`config.mk`:
```
export PLATFORM = asap7
export DESIGN_NAME = pong_score_keeper_flat
export DESIGN_NICKNAME = d
export VERILOG_FILES = /design/src/rtl/pong_pkg.sv /design/src/rtl/pong_score_keeper_if.sv /design/src/rtl/pong_score_keeper_inc_ha.sv /design/src/rtl/pong_score_keeper.sv /design/src/flat_wrapper.sv
export SDC_FILE = /design/constraint.sdc
export NUM_CORES = 1
export LEC_CHECK = 0
export ABC_AREA = 0
export BUFFER_PORTS_ARGS = -buffer_cell BUFx2_ASAP7_75t_R
export CAP_MARGIN = 20
export CORE_ASPECT_RATIO = 1.2
export CORE_MARGIN = 2
export CORE_UTILIZATION = 45
export CORNER = TC
export CTS_CLUSTER_SIZE = 8
export DETAILED_ROUTE_END_ITERATION = 16
export PLACE_DENSITY_LB_ADDON = 0.1
export SYNTH_ARGS = -nofsm -noshare
export SYNTH_HDL_FRONTEND = slang
export SYNTH_SLANG_ARGS = --single-unit
export TNS_END_PERCENT = 100
```
`constraint.sdc`:
```
# times in ps, capacitances in fF
create_clock -name clk -period 795 [get_ports clk]
set_input_delay 159 -clock clk [delete_from_list [all_inputs] [get_ports clk]]
set_output_delay 159 -clock clk [all_outputs]
set_load 1 [all_outputs]
```
`src/rtl/pong_pkg.sv`:
```
// Shared types and default rule constants for the ping-pong scorekeeper.
package pong_pkg;

    typedef enum logic [1:0] {
        IDLE = 2'd0,
        PLAY = 2'd1,
        OVER = 2'd2
    } score_st_t;

    typedef enum logic {
        P1 = 1'b0,
        P2 = 1'b1
    } player_t;

    localparam int DEF_W        = 5;
    localparam int DEF_WIN_PTS  = 11;
    localparam int DEF_SRV_SWAP = 2;

    // Width of a counter that runs 0..n-1, never narrower than one bit.
    function automatic int cnt_width(input int n);
        return (n > 1) ? $clog2(n) : 1;
    endfunction

endpackage

```
`src/rtl/pong_score_keeper_if.sv`:
```
// Bundle between the game logic (master) and the scorekeeper (slave).
interface pong_score_keeper_if
    import pong_pkg::*;
#(
    parameter int W = DEF_W
);

    // Pulse protocol: new_game, pt_p1 and pt_p2 are one-cycle requests sampled on
    // every rising edge with no backpressure; score_upd and pt_err are one-cycle
    // acknowledgements appearing one edge after the request they answer.
    logic         new_game;
    logic         pt_p1;
    logic         pt_p2;
    logic [W-1:0] score_p1;
    logic [W-1:0] score_p2;
    logic         server;
    logic         playing;
    logic         game_over;
    logic         winner;
    logic         score_upd;
    logic         pt_err;
    score_st_t    state;

    modport master (
        output new_game, pt_p1, pt_p2,
        input  score_p1, score_p2, server, playing, game_over, winner,
        input  score_upd, pt_err, state
    );

    modport slave (
        input  new_game, pt_p1, pt_p2,
        output score_p1, score_p2, server, playing, game_over, winner,
        output score_upd, pt_err, state
    );

endinterface

```
`src/rtl/pong_score_keeper_inc_ha.sv`:
```
// Y = A + 1 as a ripple chain of half-adder cells; the carry out of the top
// stage is dropped because scores never reach the top of the range.
module ha_cell (
    input  logic a_i,
    input  logic b_i,
    output logic s_o,
    output logic c_o
);

    assign s_o = a_i ^ b_i;
    assign c_o = a_i & b_i;

endmodule

module inc_ha #(
    parameter int W = 5
) (
    input  logic [W-1:0] a_i,
    output logic [W-1:0] y_o
);

    logic [W:0] carry;
    logic       carry_unused;

    assign carry[0]     = 1'b1;
    assign carry_unused = carry[W];

    for (genvar i = 0; i < W; i++) begin : g_stage
        ha_cell u_ha (
            .a_i (a_i[i]),
            .b_i (carry[i]),
            .s_o (y_o[i]),
            .c_o (carry[i+1])
        );
    end

endmodule

```
`src/rtl/pong_score_keeper.sv`:
```
// Match scorekeeper: IDLE/PLAY/OVER FSM, per-player scores, service rotation,
// win-by-two detection with deuce normalisation, and registered event pulses.
module pong_score_keeper
    import pong_pkg::*;
#(
    parameter int W        = DEF_W,
    parameter int WIN_PTS  = DEF_WIN_PTS,
    parameter int SRV_SWAP = DEF_SRV_SWAP
) (
    input  logic                  clk,
    input  logic                  rst,
    pong_score_keeper_if.slave    bus
);

    localparam int            CW       = cnt_width(SRV_SWAP);
    localparam logic [W:0]    WIN_X    = (W+1)'(WIN_PTS);
    localparam logic [W:0]    MARGIN_X = (W+1)'(2);
    localparam logic [W-1:0]  WIN_S    = W'(WIN_PTS);
    localparam logic [W-1:0]  DEUCE_S  = W'(WIN_PTS - 1);
    localparam logic [CW-1:0] CNT_LAST = CW'(SRV_SWAP - 1);

    score_st_t     state_q, state_d;
    logic [W-1:0]  score_p1_q, score_p1_d;
    logic [W-1:0]  score_p2_q, score_p2_d;
    logic [CW-1:0] srv_cnt_q, srv_cnt_d;
    logic          server_q, server_d;
    logic          winner_q, winner_d;
    logic          decided_q, decided_d;
    logic          score_upd_q, score_upd_d;
    logic          pt_err_q, pt_err_d;

    logic [W-1:0]  inc_p1, inc_p2;
    logic [W-1:0]  s_new, o_cur;
    player_t       scorer;
    logic          in_play, pt_one, pt_both, accept;
    logic          deuce, win_hit, tie_hit;

    inc_ha #(.W(W)) u_inc_p1 (
        .a_i (score_p1_q),
        .y_o (inc_p1)
    );

    inc_ha #(.W(W)) u_inc_p2 (
        .a_i (score_p2_q),
        .y_o (inc_p2)
    );

    // Rally decode and the compares on the scorer's incremented value.
    always_comb begin
        in_play = (state_q == PLAY);
        pt_one  = bus.pt_p1 ^ bus.pt_p2;
        pt_both = bus.pt_p1 & bus.pt_p2;
        accept  = in_play & pt_one & ~bus.new_game;
        scorer  = bus.pt_p2 ? P2 : P1;
        s_new   = (scorer == P1) ? inc_p1 : inc_p2;
        o_cur   = (scorer == P1) ? score_p2_q : score_p1_q;
        deuce   = (score_p1_q >= DEUCE_S) && (score_p2_q >= DEUCE_S);
        win_hit = ({1'b0, s_new} >= WIN_X) &&
                  ({1'b0, s_new} >= ({1'b0, o_cur} + MARGIN_X));
        tie_hit = (s_new == WIN_S) && (o_cur == WIN_S);
    end

    always_ff @(posedge clk) begin
        if (rst) begin
            state_q <= IDLE;
        end else begin
            state_q <= state_d;
        end
    end

    always_comb begin
        state_d = state_q;
        if (bus.new_game) begin
            state_d = PLAY;
        end else if (accept && win_hit) begin
            state_d = OVER;
        end
    end

    always_comb begin
        bus.state     = state_q;
        bus.playing   = (state_q == PLAY);
        bus.game_over = (state_q == OVER);
        bus.score_p1  = score_p1_q;
        bus.score_p2  = score_p2_q;
        bus.server    = server_q;
        bus.winner    = winner_q;
        bus.score_upd = score_upd_q;
        bus.pt_err    = pt_err_q;
    end

    always_comb begin
        score_p1_d  = score_p1_q;
        score_p2_d  = score_p2_q;
        srv_cnt_d   = srv_cnt_q;
        server_d    = server_q;
        winner_d    = winner_q;
        decided_d   = decided_q;
        score_upd_d = 1'b0;
        pt_err_d    = 1'b0;

        if (bus.new_game) begin
            score_p1_d = '0;
            score_p2_d = '0;
            srv_cnt_d  = '0;
            // The loser of the last finished game serves; none yet means player 1.
            server_d   = decided_q ? ~winner_q : 1'b0;
        end else if (in_play && pt_both) begin
            pt_err_d = 1'b1;
        end else if (accept) begin
            score_upd_d = 1'b1;
            if (tie_hit) begin
                score_p1_d = DEUCE_S;
                score_p2_d = DEUCE_S;
            end else if (scorer == P1) begin
                score_p1_d = s_new;
            end else begin
                score_p2_d = s_new;
            end

            if (win_hit) begin
                winner_d  = logic'(scorer);
                decided_d = 1'b1;
            end else if (deuce) begin
                server_d  = ~server_q;
                srv_cnt_d = '0;
            end else if (srv_cnt_q == CNT_LAST) begin
                server_d  = ~server_q;
                srv_cnt_d = '0;
            end else begin
                srv_cnt_d = srv_cnt_q + CW'(1);
            end
        end
    end

    always_ff @(posedge clk) begin
        if (rst) begin
            score_p1_q  <= '0;
            score_p2_q  <= '0;
            srv_cnt_q   <= '0;
            server_q    <= 1'b0;
            winner_q    <= 1'b0;
            decided_q   <= 1'b0;
            score_upd_q <= 1'b0;
            pt_err_q    <= 1'b0;
        end else begin
            score_p1_q  <= score_p1_d;
            score_p2_q  <= score_p2_d;
            srv_cnt_q   <= srv_cnt_d;
            server_q    <= server_d;
            winner_q    <= winner_d;
            decided_q   <= decided_d;
            score_upd_q <= score_upd_d;
            pt_err_q    <= pt_err_d;
        end
    end

endmodule
```
`src/flat_wrapper.sv`:
```
// flat-port wrapper written by rule: the top's interface ports become plain ports
module pong_score_keeper_flat import pong_pkg::*;
#(
    parameter int W        = DEF_W,
    parameter int WIN_PTS  = DEF_WIN_PTS,
    parameter int SRV_SWAP = DEF_SRV_SWAP
)
  (clk, rst, bus_new_game, bus_pt_p1, bus_pt_p2, bus_score_p1, bus_score_p2, bus_server, bus_playing, bus_game_over, bus_winner, bus_score_upd, bus_pt_err, bus_state);
  pong_score_keeper_if #(.W(W)) bus_i ();
  input  logic clk;
  input  logic rst;
  input wire logic [$bits(bus_i.new_game)-1:0] bus_new_game;
  input wire logic [$bits(bus_i.pt_p1)-1:0] bus_pt_p1;
  input wire logic [$bits(bus_i.pt_p2)-1:0] bus_pt_p2;
  output wire logic [$bits(bus_i.score_p1)-1:0] bus_score_p1;
  output wire logic [$bits(bus_i.score_p2)-1:0] bus_score_p2;
  output wire logic [$bits(bus_i.server)-1:0] bus_server;
  output wire logic [$bits(bus_i.playing)-1:0] bus_playing;
  output wire logic [$bits(bus_i.game_over)-1:0] bus_game_over;
  output wire logic [$bits(bus_i.winner)-1:0] bus_winner;
  output wire logic [$bits(bus_i.score_upd)-1:0] bus_score_upd;
  output wire logic [$bits(bus_i.pt_err)-1:0] bus_pt_err;
  output wire logic [$bits(bus_i.state)-1:0] bus_state;
  assign bus_i.new_game = bus_new_game;
  assign bus_i.pt_p1 = bus_pt_p1;
  assign bus_i.pt_p2 = bus_pt_p2;
  assign bus_score_p1 = bus_i.score_p1;
  assign bus_score_p2 = bus_i.score_p2;
  assign bus_server = bus_i.server;
  assign bus_playing = bus_i.playing;
  assign bus_game_over = bus_i.game_over;
  assign bus_winner = bus_i.winner;
  assign bus_score_upd = bus_i.score_upd;
  assign bus_pt_err = bus_i.pt_err;
  assign bus_state = bus_i.state;
  pong_score_keeper #(.W(W), .WIN_PTS(WIN_PTS), .SRV_SWAP(SRV_SWAP)) u_core (.clk(clk), .rst(rst), .bus(bus_i));
endmodule
```
## Word level (Yosys, flattened, before mapping)

Index checks and enable logic that the tools add are counted.

| word-level totals | value |
|---|---|
| register bits after elaboration | 18 |
| bits in latches | 0 |
| bits in writable memories | 0 |
| ROM bits | 0 |
| output and inout bits | 18 |
| logic and storage cells | 84 |
| memories kept | 0 |

| cells by class | value |
|---|---|
| add/sub/neg operators | 2 |
| multipliers | 0 |
| divide/modulo/power cells | 0 |
| magnitude comparators | 4 |
| equality and inequality tests | 7 |
| shifts and indexed selects | 0 |
| multiplexer cells | 20 |
| bitwise logic cells | 25 |
| reductions and logical operators | 16 |

Operators with widths:

| kind | number |
|---|---|
| $mux 5 | 6 |
| $ge 5x4->1 const B | 3 |
| $mux 1 | 14 |
| $eq 5x4->1 const B | 2 |
| $and 1x1->1 | 9 |
| $reduce_and 3->1 | 3 |
| $xor 1x1->1 | 9 |
| $reduce_and 4->1 | 2 |
| $not 1->1 | 7 |
| $add 5x2->6 const B | 1 |
| $ge 5x6->1 | 1 |
| $ne 2x2->1 const B | 3 |
| $reduce_bool 2->1 | 3 |
| $logic_and 1x1->1 | 5 |
| $reduce_bool 3->1 | 1 |
| $reduce_or 3->1 | 1 |
| $eq 2x1->1 const B | 1 |
| $eq 2x2->1 const B | 1 |
| $reduce_or 2->1 | 1 |
| $add 1x1->1 const B | 1 |

## Longest topological paths before layout

Gate-level depths: netlist (run 1).

| logic depth | value |
|---|---|
| word-level depth | 11 |
| depth in mapped cells | 10 |

## Hierarchy

A second synthesis (run 1) with hierarchy kept.

| unflattened totals | value |
|---|---|
| cell total of the unflattened synthesis | 171 |
| area, all modules | 20.237 um^2 |

Modules (own cells, without submodules):

| module | instances | cells an instance | area each (um^2) | sequential area each (um^2) |
|---|---|---|---|---|
| pong_score_keeper | 1 | 149 | 17.525 | 5.249 |
| ha_cell | 10 | 2 | 0.262 | 0.000 |
| inc_ha | 2 | 1 | 0.044 | 0.000 |

## Worst setup path before layout (run 1)

OpenSTA, ideal clock, no wires.

| path | value |
|---|---|
| path type | input to register |
| start point | input port bus_pt_p2 |
| end point | register u_core.score_p2_q[3], in the netlist u_core.bus.score_p2[3] |
| arrival time | 415.2 ps |
| required time | 774.9 ps |
| setup slack | 359.6 ps |
| stages | 10 |
| buffers on the path | 3 |
| cells stage by stage | BUFx2 -> INVx2 -> BUFx6f -> OR4x1 -> AO221x1 -> OR4x1 -> AO21x1 -> BUFx6f -> NAND2x1 -> OA211x2 |

| between the ends | value |
|---|---|
| word-level cells in the longest chain between the ends | 6 |
| elaborated cells on any way between the ends | 16 |
| classes of those cells | 2 x eq/ne; 5 x mux; 5 x bitwise; 4 x reduce/logical |

Ends and longest elaborated chain:

| item | RTL line | text |
|---|---|---|
| from (decl) | flat_wrapper.sv:14 | `input wire logic [$bits(bus_i.pt_p2)-1:0] bus_pt_p2;` |
| $mux 1 | pong_score_keeper.sv:54 | `scorer = bus.pt_p2 ? P2 : P1;` |
| $mux 5, on equally long branches | pong_score_keeper.sv:55, pong_score_keeper.sv:56 |  |
| $eq 5x4->1 | pong_score_keeper.sv:60 | `tie_hit = (s_new == WIN_S) && (o_cur == WIN_S);` |
| $logic_and 1x1->1 | pong_score_keeper.sv:60 |  |
| $reduce_bool 2->1 (no line) | - |  |
| $reduce_and 3->1 (no line) | - |  |
| to (signal assigned) | pong_score_keeper.sv:148 | `score_p2_q <= score_p2_d;` |
| to (decl) | pong_score_keeper.sv:24 | `logic [W-1:0] score_p2_q, score_p2_d;` |

Several ways; a longest one is shown, not always the timed one. The select of a mux whose other input is x is not followed.
A chain may end at the register's enable or synchronous reset.

## Final worst setup path (run 1)

| path | value |
|---|---|
| start point | input port bus_pt_p2 |
| end point | register u_core.score_p1_q[2], in the netlist u_core.bus.score_p1[2] |

| between the ends | value |
|---|---|
| word-level cells in the longest chain between the ends | 6 |
| elaborated cells on any way between the ends | 16 |
| classes of those cells | 3 x eq/ne; 5 x mux; 5 x bitwise; 3 x reduce/logical |

Ends and longest elaborated chain:

| item | RTL line | text |
|---|---|---|
| $mux 1 | pong_score_keeper.sv:54 |  |
| $mux 5, on equally long branches | pong_score_keeper.sv:55, pong_score_keeper.sv:56 |  |
| $eq 5x4->1 | pong_score_keeper.sv:60 |  |
| $logic_and 1x1->1 | pong_score_keeper.sv:60 |  |
| $ne 2x2->1 (no line) | - |  |
| $reduce_and 3->1 (no line) | - |  |
| to (signal assigned) | pong_score_keeper.sv:147 | `score_p1_q <= score_p1_d;` |
| to (decl) | pong_score_keeper.sv:23 | `logic [W-1:0] score_p1_q, score_p1_d;` |

Several ways; a longest one is shown, not always the timed one. The select of a mux whose other input is x is not followed.

==> results of run 1 <==
==> synthesized netlist by cell type, types with 3 or more instances <==
| cell type | n | area, um^2 |
|---|---|---|
| AND2x2 | 11 | 0.962 |
| OR2x2 | 3 | 0.262 |
| DFFHQNx1 | 18 | 5.25 |
| BUFx6f | 7 | 1.02 |
| NOR2x1 | 4 | 0.350 |
| BUFx2 | 13 | 0.948 |
| OR4x1 | 7 | 0.714 |
| OA211x2 | 12 | 1.40 |
| INVx1 | 23 | 1.01 |
| OA21x2 | 7 | 0.714 |
| OAI21x1 | 5 | 0.583 |
| XNOR2x2 | 5 | 0.802 |
| NAND3x1 | 4 | 0.642 |
| OR3x1 | 13 | 1.14 |
| BUFx3 | 3 | 0.262 |
| AO21x1 | 10 | 0.875 |
| NAND2x1 | 10 | 0.875 |
| AND3x1 | 4 | 0.350 |
==> metrics by stage <==
stage / cells / area (um^2) / util / hold slack [ps]
after floorplan: 176 / 20.4 / - / 50.2
after global placement: 226 / 21.2 / 0.499 / 52.4
after detailed placement: 226 / 21.2 / 0.499 / 53.7
after CTS: 230 / 21.5 / 0.507 / 52.9
after global routing: 230 / 21.5 / 0.507 / 54.8
final: 230 / 21.5 / 0.507 / 52.4
==> worst register-to-register path, stage by stage (launching register included) <==
cell and delay, ps:
DFFHQNx1 93, OR4x1 60, OR3x1 32, OA211x2 47, OR4x1 44, AO21x1 48
NAND2x1 21, OA211x2 29
==> sequential cells by signal, indices dropped and copies added (netlist names) <==
register              count
u_core.bus.pt_err         1
u_core.bus.score_p1       5
u_core.bus.score_p2       5
u_core.bus.score_upd      1
u_core.bus.server         1
u_core.bus.state          2
u_core.bus.winner         1
u_core.decided_q          1
u_core.srv_cnt_q          1
==> worst min-delay path by stage <==
stage | startpoint | end | slack [ps] | depth (start not counted)
after floorplan | u_core.decided_q | u_core.decided_q | 50 | 1
after global placement | u_core.decided_q | u_core.decided_q | 52 | 1
after detailed placement | u_core.decided_q | u_core.decided_q | 54 | 1
after CTS | u_core.decided_q | u_core.decided_q | 53 | 1
after global routing | u_core.decided_q | u_core.decided_q | 55 | 1
final | u_core.decided_q | u_core.decided_q | 52 | 1
==> layout make-up <==
type | instances | area (um^2)
inverter | 24 | 1.06
clock buffer | 4 | 0.335
fill | 259 | 20.9
multi-input combinational | 110 | 11.8
tap | 52 | 1.52
timing repair buffer | 22 | 1.60
sequential | 18 | 5.25
==> power groups by stage <==
stage                      Clock, W  Sequential, W  Combinational [W]
after floorplan                   0      0.0000288         0.00000958
after global placement            0      0.0000291         0.00000971
after detailed placement          0      0.0000291         0.00000977
after CTS                 0.0000150      0.0000279         0.00000980
after global routing      0.0000159      0.0000279          0.0000103
final                     0.0000151      0.0000279         0.00000974
==> logic make-up (layout without fill, tap and decap cells) <==
logic type      Yosys count  after routing  share of synthesized area
xor+xnor                  6              6                     0.0471
buf+inv                  48             50                      0.167
simple gates             63             63                      0.303
compound gates           41             41                      0.226
flops                    18             18                      0.257
==> per-layer routing <==
metal | GRT usage | routed length (um) | vias to the layer above
M2 | 0.0895 | 162 | 798
M5 | 0.0155 | 10 | 0
M3 | 0.0973 | 217 | 53
M4 | 0.00929 | 21 | 10
M6 | 0 | 0 | 0
M1 | - | - | 587
M7 | 0 | 0 | -
==> flow_metrics.py, run 1 <==
metrics = {
    "timing": {
        "setup_violations": 0,
        "period_share": 0.548,
        "worstMarginPinSlew_ps": 99.5,
        "finClkSkew_ps": 3.82,
        "tns_ps": 0,
        "slew_violations": 0,
        "rsz0062_at_grt": "no",
        "relSlewSlack": 0.689,
        "worst_slack_ps": 359,
        "period_minus_slack_ps": 436,
        "fmax_mhz": 2290,
        "final_hold_viol_count": 0,
    },
    "yosys": {
        "synth_cell_type_count": 31,
        "ys_warn_count": 1,
        "syn-num-nets": 181,
        "synth_area_um2": 20.4,
        "avgSynthCellArea_um2": 0.116,
        "ys_seq_elements": 18,
        "synth-seq-area-share": 0.257,
        "async_flop_share": 0,
        "ys.flop_type": "DFFHQNx1",
        "synth_cells": 176,
    },
    "critical_path": {
        "slowest_delay_ps": 48,
        "slowest_stage": "AO21x1",
        "end_kind": "register",
        "worst-path-buf-inv": 2,
        "startpoint_type": "input pin",
        "crit_type": "in -> reg",
        "crit_top_cell": "OA211x2",
        "cp.required_ps": 830,
        "regToRegSetupSlack_ps": 413,
        "arrival_ps": 470,
        "endpoint": "u_core.bus.score_p1[2]",
        "cp_cell_sequence": "BUFx2, INVx2, OR3x1, OA211x2, OR4x1, AO21x1, NAND2x1, OA211x2",
        "cp_top_family": "compound AO/OA/AOI/OAI gates",
        "ff2ff_path_depth": 7,
        "worst-path-stages": 8,
        "crit_path_max_fanout": 18,
        "r2r_start": "u_core.bus.score_p2[1]",
        "worstSetupStartpoint": "bus_pt_p2",
        "worstReg2RegEnd": "u_core.bus.score_p1[2]",
    },
    "clocking": {
        "clk_path_buf_depth": 2,
        "htree_levels": 1,
        "cts_sinks": 18,
        "clock_tree.root_cell": "BUFx2",
        "path_clk_slew_ps": 34,
        "cts-resized-gates": 0,
        "cts_tree": "built",
        "clock_latency_ps": 46,
        "cts_buffers": 3,
        "postCtsHoldBufs": 0,
        "cts_setup_buffers": 0,
    },
    "power": {
        "p_sw_w": 0.0000148,
        "power.leakage_nw": 19.8,
        "p_comb_frac": 0.185,
        "switching_share": 0.280,
        "ir_drop_mv": 0.499,
        "power.total_w": 0.0000527,
        "seq_power_share": 0.529,
        "power_frac_clock": 0.286,
        "p_per_area_nw_per_um2": 2450,
        "p_int_w": 0.0000380,
    },
    "global_route": {
        "overflow": 0,
        "grt.total_usage": 0.0441,
        "grt_pass1_vias": 1312,
        "grt_start_max_net_pins": 19,
        "grt_first_pass_wirelength_um": 650,
    },
    "die": {
        "io_pins": 23,
        "die_h_um": 11.4,
        "fp.dieW_um": 10.2,
        "coreArea_um2": 42.5,
        "initial_core_util": 0.481,
        "die_area_um2": 116,
        "fp-row-count": 26,
    },
    "status": {
        "status": "finished, final reports clean",
    },
    "cells_and_area": {
        "drive_above_1_share": 0.399,
        "final_common_cell": "BUFx2",
        "syn_to_final_growth_pct": 5.42,
        "antenna_cells": 0,
        "final_cell_mix": "25 x BUFx2, 23 x INVx1, 18 x DFFHQNx1, 13 x OR3x1, 12 x OA211x2",
        "finalNetCount": 184,
    },
    "drt": {
        "ant_nets": 0,
        "num_vias": 1448,
        "post_drt_wl_per_cell_um": 1.79,
        "drc": 0,
        "wirelength_um": 411,
        "vias_per_cell": 6.30,
        "first_pass_iters": 3,
        "dr.first_iter.drc_count": 68,
    },
    "min_path": {
        "hold_path.class": "reg -> reg",
    },
    "job": {
        "drv_cap": 0,
    },
    "placement": {
        "dp_slack_ps": 309,
        "dp_hpwl_um": 326,
        "place.port_buffers": 22,
        "gp_congestion": 0.504,
    },
}
Note: power is estimated with default switching activity, not from simulation.
==> run 2: changes to the inputs <==
==> constraint.sdc (replaced) <==
# times in ps, capacitances in fF
create_clock -name clk -period 450 [get_ports clk]
set_input_delay 90 -clock clk [delete_from_list [all_inputs] [get_ports clk]]
set_output_delay 90 -clock clk [all_outputs]
set_load 1 [all_outputs]
==> run 2 against run 1 <==
  * Combinational power grew 83%
  * Non-clock buffer count up 3
  * Power increased by 77%
  * Flip-flop and latch count did not move
  * Critical endpoint is now u_core.bus.score_p2[2]
  * Highest routed layer unchanged
==> flow_metrics.py, run 2 (same netlist as run 1, synthesis figures left out) <==
metrics = {
    "status": {
        "status": "finished, final reports clean",
    },
    "clocking": {
        "cts_buffers": 3,
        "cts_setup_buffers": 0,
        "cts-resized-gates": 0,
        "clk_path_buf_depth": 2,
        "path_clk_slew_ps": 34,
        "clock_tree.root_cell": "BUFx2",
        "cts_sinks": 18,
        "postCtsHoldBufs": 0,
        "htree_levels": 1,
        "clock_latency_ps": 46,
        "cts_tree": "built",
    },
    "global_route": {
        "grt_first_pass_wirelength_um": 673,
        "grt_start_max_net_pins": 14,
        "grt.total_usage": 0.0454,
        "overflow": 0,
        "grt_pass1_vias": 1397,
    },
    "die": {
        "die_h_um": 11.4,
        "coreArea_um2": 42.5,
        "fp-row-count": 26,
        "die_area_um2": 116,
        "io_pins": 23,
        "fp.dieW_um": 10.2,
        "initial_core_util": 0.481,
    },
    "cells_and_area": {
        "final_area_um2": 21.8,
        "ff_latch_area_um2": 5.25,
        "final_common_cell": "BUFx2",
        "syn_to_final_growth_pct": 6.71,
        "antenna_cells": 0,
        "multi_input_area_um2": 11.8,
        "final_cells": 233,
        "drive_above_1_share": 0.409,
        "nFillCells": 259,
        "finalNetCount": 187,
        "final_cell_mix": "25 x BUFx2, 23 x INVx1, 18 x DFFHQNx1, 13 x OR3x1, 12 x OA211x2",
    },
    "critical_path": {
        "regToRegSetupSlack_ps": 70,
        "ff2ff_path_depth": 7,
        "crit_path_max_fanout": 9,
        "crit_type": "reg -> reg",
        "r2r_start": "u_core.bus.score_p2[0]",
        "startpoint_type": "register",
        "arrival_ps": 416,
        "worstReg2RegEnd": "u_core.bus.score_p2[2]",
        "end_kind": "register",
        "cp.required_ps": 486,
    },
    "power": {
        "power.leakage_nw": 20.3,
        "p_per_area_nw_per_um2": 4290,
        "ir_drop_mv": 0.835,
    },
    "job": {
        "drv_cap": 0,
    },
    "timing": {
        "worstMarginPinSlew_ps": 86.7,
        "setup_violations": 0,
        "fmax_mhz": 2630,
        "final_hold_viol_count": 0,
        "period_share": 0.845,
        "finClkSkew_ps": 4.00,
        "rsz0062_at_grt": "no",
        "worst_slack_ps": 69.5,
        "relSlewSlack": 0.729,
        "period_minus_slack_ps": 380,
        "slew_violations": 0,
        "tns_ps": 0,
        "hold_slack_ps": 51.5,
    },
    "drt": {
        "m2_length_um": 156,
        "drc": 0,
        "route.m4.wl_um": 27,
        "ant_nets": 0,
        "first_pass_iters": 4,
        "dr.first_iter.drc_count": 34,
        "dr_wl_m3_um": 222,
        "wirelength_um": 422,
        "post_drt_wl_per_cell_um": 1.81,
        "vias_per_cell": 6.42,
        "num_vias": 1495,
    },
    "placement": {
        "dp_hpwl_um": 340,
        "dpl_cell_area_um2": 21.5,
        "place.port_buffers": 22,
        "gp_congestion": 0.510,
        "dp_slack_ps": 55.0,
        "dp.cells": 229,
    },
    "min_path": {
        "worstHoldPathCells": 1,
        "hold_path.class": "reg -> reg",
        "hold-path-endpoint": "u_core.decided_q",
        "hp-start": "u_core.decided_q",
    },
}
## run 2: cell types whose count changed in the layout (fill, tap and decap cells not counted)
| cell | previous run | this run |
|---|---|---|
| BUFx3 | 0 | 3 |
## run 2: worst max-delay path by stage
stage,depth (start not counted),slack (ps),from,to
2_1_floorplan,10,84,bus_pt_p2,u_core.bus.score_p2[3]
3_3_place_gp,9,60,bus_pt_p2,u_core.bus.score_p1[1]
3_5_place_dp,9,55,bus_pt_p2,u_core.bus.score_p1[3]
4_1_cts,7,72,u_core.bus.score_p2[0],u_core.bus.score_p1[3]
5_1_grt,7,62,u_core.bus.score_p2[0],u_core.bus.score_p2[2]
6_report,7,70,u_core.bus.score_p2[0],u_core.bus.score_p2[2]
## run 2: area by class of cell
cell class,count,share of cell area
multi-input combinational,110,0.540
sequential,18,0.241
timing repair buffer,25,0.0856
tap,52,0.0696
inverter,24,0.0488
clock buffer,4,0.0154
## run 2: through the flow
step           total power, W  utilization
2_1_floorplan       0.0000677            -
3_3_place_gp        0.0000689        0.505
3_5_place_dp        0.0000691        0.505
4_1_cts             0.0000937        0.513
5_1_grt             0.0000962        0.513
6_report            0.0000935        0.513
## run 2: routing by layer
layer | vias up | part of all wire | track usage
M1 | 593 | - | -
M2 | 816 | 0.37 | 0.0899
M3 | 71 | 0.53 | 0.101
M4 | 15 | 0.064 | 0.00750
M5 | 0 | 0.038 | 0.0188
M6 | 0 | 0 | 0
M7 | - | 0 | 0
## run 2: worst max-delay path, cell delays in order, from the launching register on
cell and delay, ps:
DFFHQNx1 85, OR4x1 60, OR3x1 34, OA211x2 49
OR4x1 44, AO21x1 48, NAND2x1 19, OA211x2 29
## run 2: power breakdown
group / switching (W) / leakage (nW) / total [W] / internal, W
sequential: 0.00000101 / 3.96 / 0.0000491 / 0.0000481
combinational: 0.00000953 / 16.0 / 0.0000178 / 0.00000824
clock: 0.0000156 / 0.341 / 0.0000265 / 0.0000109
total: 0.0000261 / 20.3 / 0.0000935 / 0.0000673
==> run 3: changes to the inputs <==
==> constraint.sdc (replaced) <==
# times in ps, capacitances in fF
create_clock -name clk -period 330 [get_ports clk]
set_input_delay 66 -clock clk [delete_from_list [all_inputs] [get_ports clk]]
set_output_delay 66 -clock clk [all_outputs]
set_load 1 [all_outputs]
==> run 3 against run 2 <==
  * Power grew 42%
  * Critical path depth is 1 higher
  * Non-clock buffer count is 27 higher
  * Clock-buffer cell count is the same
  * Die area is the same
  * Utilization is 6.4 points higher
  * Global-route usage grew 0.23 points
  * Largest power group unchanged
==> flow_metrics.py, run 3 (same netlist as run 1, synthesis figures left out) <==
metrics = {
    "status": {
        "status": "finished, final reports clean",
    },
    "clocking": {
        "cts_buffers": 3,
        "htree_levels": 1,
        "clk_path_buf_depth": 2,
        "clock_tree.root_cell": "BUFx2",
        "path_clk_slew_ps": 35,
        "clock_latency_ps": 47,
        "cts_tree": "built",
        "cts_sinks": 18,
    },
    "min_path": {
        "hold_path.class": "in -> reg",
    },
    "drt": {
        "dr_wl_m3_um": 234,
        "dr.first_iter.drc_count": 41,
        "ant_nets": 0,
        "first_pass_iters": 4,
        "m2_length_um": 160,
        "drc": 0,
        "vias_per_cell": 5.83,
        "wirelength_um": 430,
        "num_vias": 1516,
        "post_drt_wl_per_cell_um": 1.65,
        "route.m4.wl_um": 22,
    },
    "critical_path": {
        "crit_path_max_fanout": 6,
        "arrival_ps": 366,
        "cp.required_ps": 366,
        "crit_top_cell": "OA211x2",
        "slowest_delay_ps": 75,
        "slowest_stage": "DFFHQNx1",
        "cp_cell_sequence": "OR4x1, XNOR2x2, OA211x2, BUFx6f, NAND3x2, AND4x2, OR3x1, OA211x2",
        "crit_type": "reg -> reg",
        "startpoint_type": "register",
        "worst-path-buf-inv": 1,
        "regToRegSetupSlack_ps": 0.1,
        "end_kind": "register",
        "cp_top_family": "simple AND/OR/NAND/NOR gates",
    },
    "timing": {
        "period_share": 1.00,
        "rsz0062_at_grt": "yes",
        "setup_violations": 0,
        "slew_violations": 0,
        "fmax_mhz": 3030,
        "worst_slack_ps": 0.115,
        "relSlewSlack": 0.753,
        "finClkSkew_ps": 4.60,
        "hold_slack_ps": 29.7,
        "worstMarginPinSlew_ps": 79.1,
        "final_hold_viol_count": 0,
        "period_minus_slack_ps": 330,
    },
    "cells_and_area": {
        "final_common_cell": "BUFx3",
        "antenna_cells": 0,
        "finalNetCount": 214,
        "final_cell_mix": "27 x BUFx3, 25 x BUFx2, 23 x INVx1, 18 x DFFHQNx1, 13 x OR3x1",
        "syn_to_final_growth_pct": 20.0,
        "drive_above_1_share": 0.505,
    },
    "placement": {
        "place.port_buffers": 22,
        "gp_congestion": 0.512,
        "dp_hpwl_um": 367,
        "dp_slack_ps": -21.8,
    },
    "job": {
        "drv_cap": 0,
    },
    "global_route": {
        "grt_pass1_vias": 1530,
        "grt_start_max_net_pins": 14,
        "overflow": 0,
        "grt.total_usage": 0.0477,
        "grt_first_pass_wirelength_um": 706,
    },
    "power": {
        "p_per_area_nw_per_um2": 5420,
        "ir_drop_mv": 1.28,
        "power.leakage_nw": 25.6,
    },
    "die": {
        "fp.dieW_um": 10.2,
        "initial_core_util": 0.481,
        "coreArea_um2": 42.5,
        "io_pins": 23,
        "die_h_um": 11.4,
        "die_area_um2": 116,
        "fp-row-count": 26,
    },
}
[run 3: changes by cell type in the layout (fill, tap and decap cells not counted)]
cell and change:
AO22x1 -1, BUFx3 +24, BUFx6f +3, AO22x2 +1
AO21x2 +2, NAND3x1 -1, AO21x1 -2, NAND3x2 +1
[run 3: layout make-up]
| type | instances | area (um^2) |
|---|---|---|
| flip-flops and latches | 18 | 5.25 |
| fillers | 266 | 17.9 |
| well taps | 52 | 1.52 |
| clock buffers | 4 | 0.335 |
| multi-input cells | 110 | 11.9 |
| inverters | 24 | 1.06 |
| repair buffers | 52 | 4.40 |
[run 3: per-layer routing]
metal  GRT usage  share of wire  vias up
M7             0              0        -
M6             0              0        0
M5        0.0170          0.033        0
M4       0.00571          0.051       12
M3         0.113           0.54       62
M2        0.0907           0.37      796
M1             -              -      646
[run 3: timing repair]
action,4_1_cts,5_1_grt
setup buffers,1,0
setup endpoints to repair,9,10
gates resized for setup,2,1
pin swaps,0,4
hold buffers,0,0
[run 3: power breakdown]
group,switching (W),internal [W]
sequential,0.000000875,0.0000656
combinational,0.0000146,0.0000149
clock,0.0000219,0.0000149
[run 3: final timing paths]
| path | endpoint | cells past startpoint | startpoint |
|---|---|---|---|
| min | u_core.decided_q | 2 | rst |
| min reg2reg | u_core.decided_q | 1 | u_core.decided_q |
| max | u_core.bus.state[0] | 8 | u_core.bus.score_p1[1] |
| max reg2reg | u_core.bus.state[0] | 8 | u_core.bus.score_p1[1] |
[run 3: through the flow]
stage	power [W]	instances	setup TNS [ps]	instance area (um^2)	util
after floorplan	0.0000925	176	-165	20.4	-
final	0.000133	260	0	24.5	0.577
after global placement	0.0000983	255	-172	23.9	0.564
after global routing	0.000137	260	-24.5	24.5	0.577
after detailed placement	0.0000986	255	-233	23.9	0.564
after CTS	0.000133	260	0	24.4	0.574
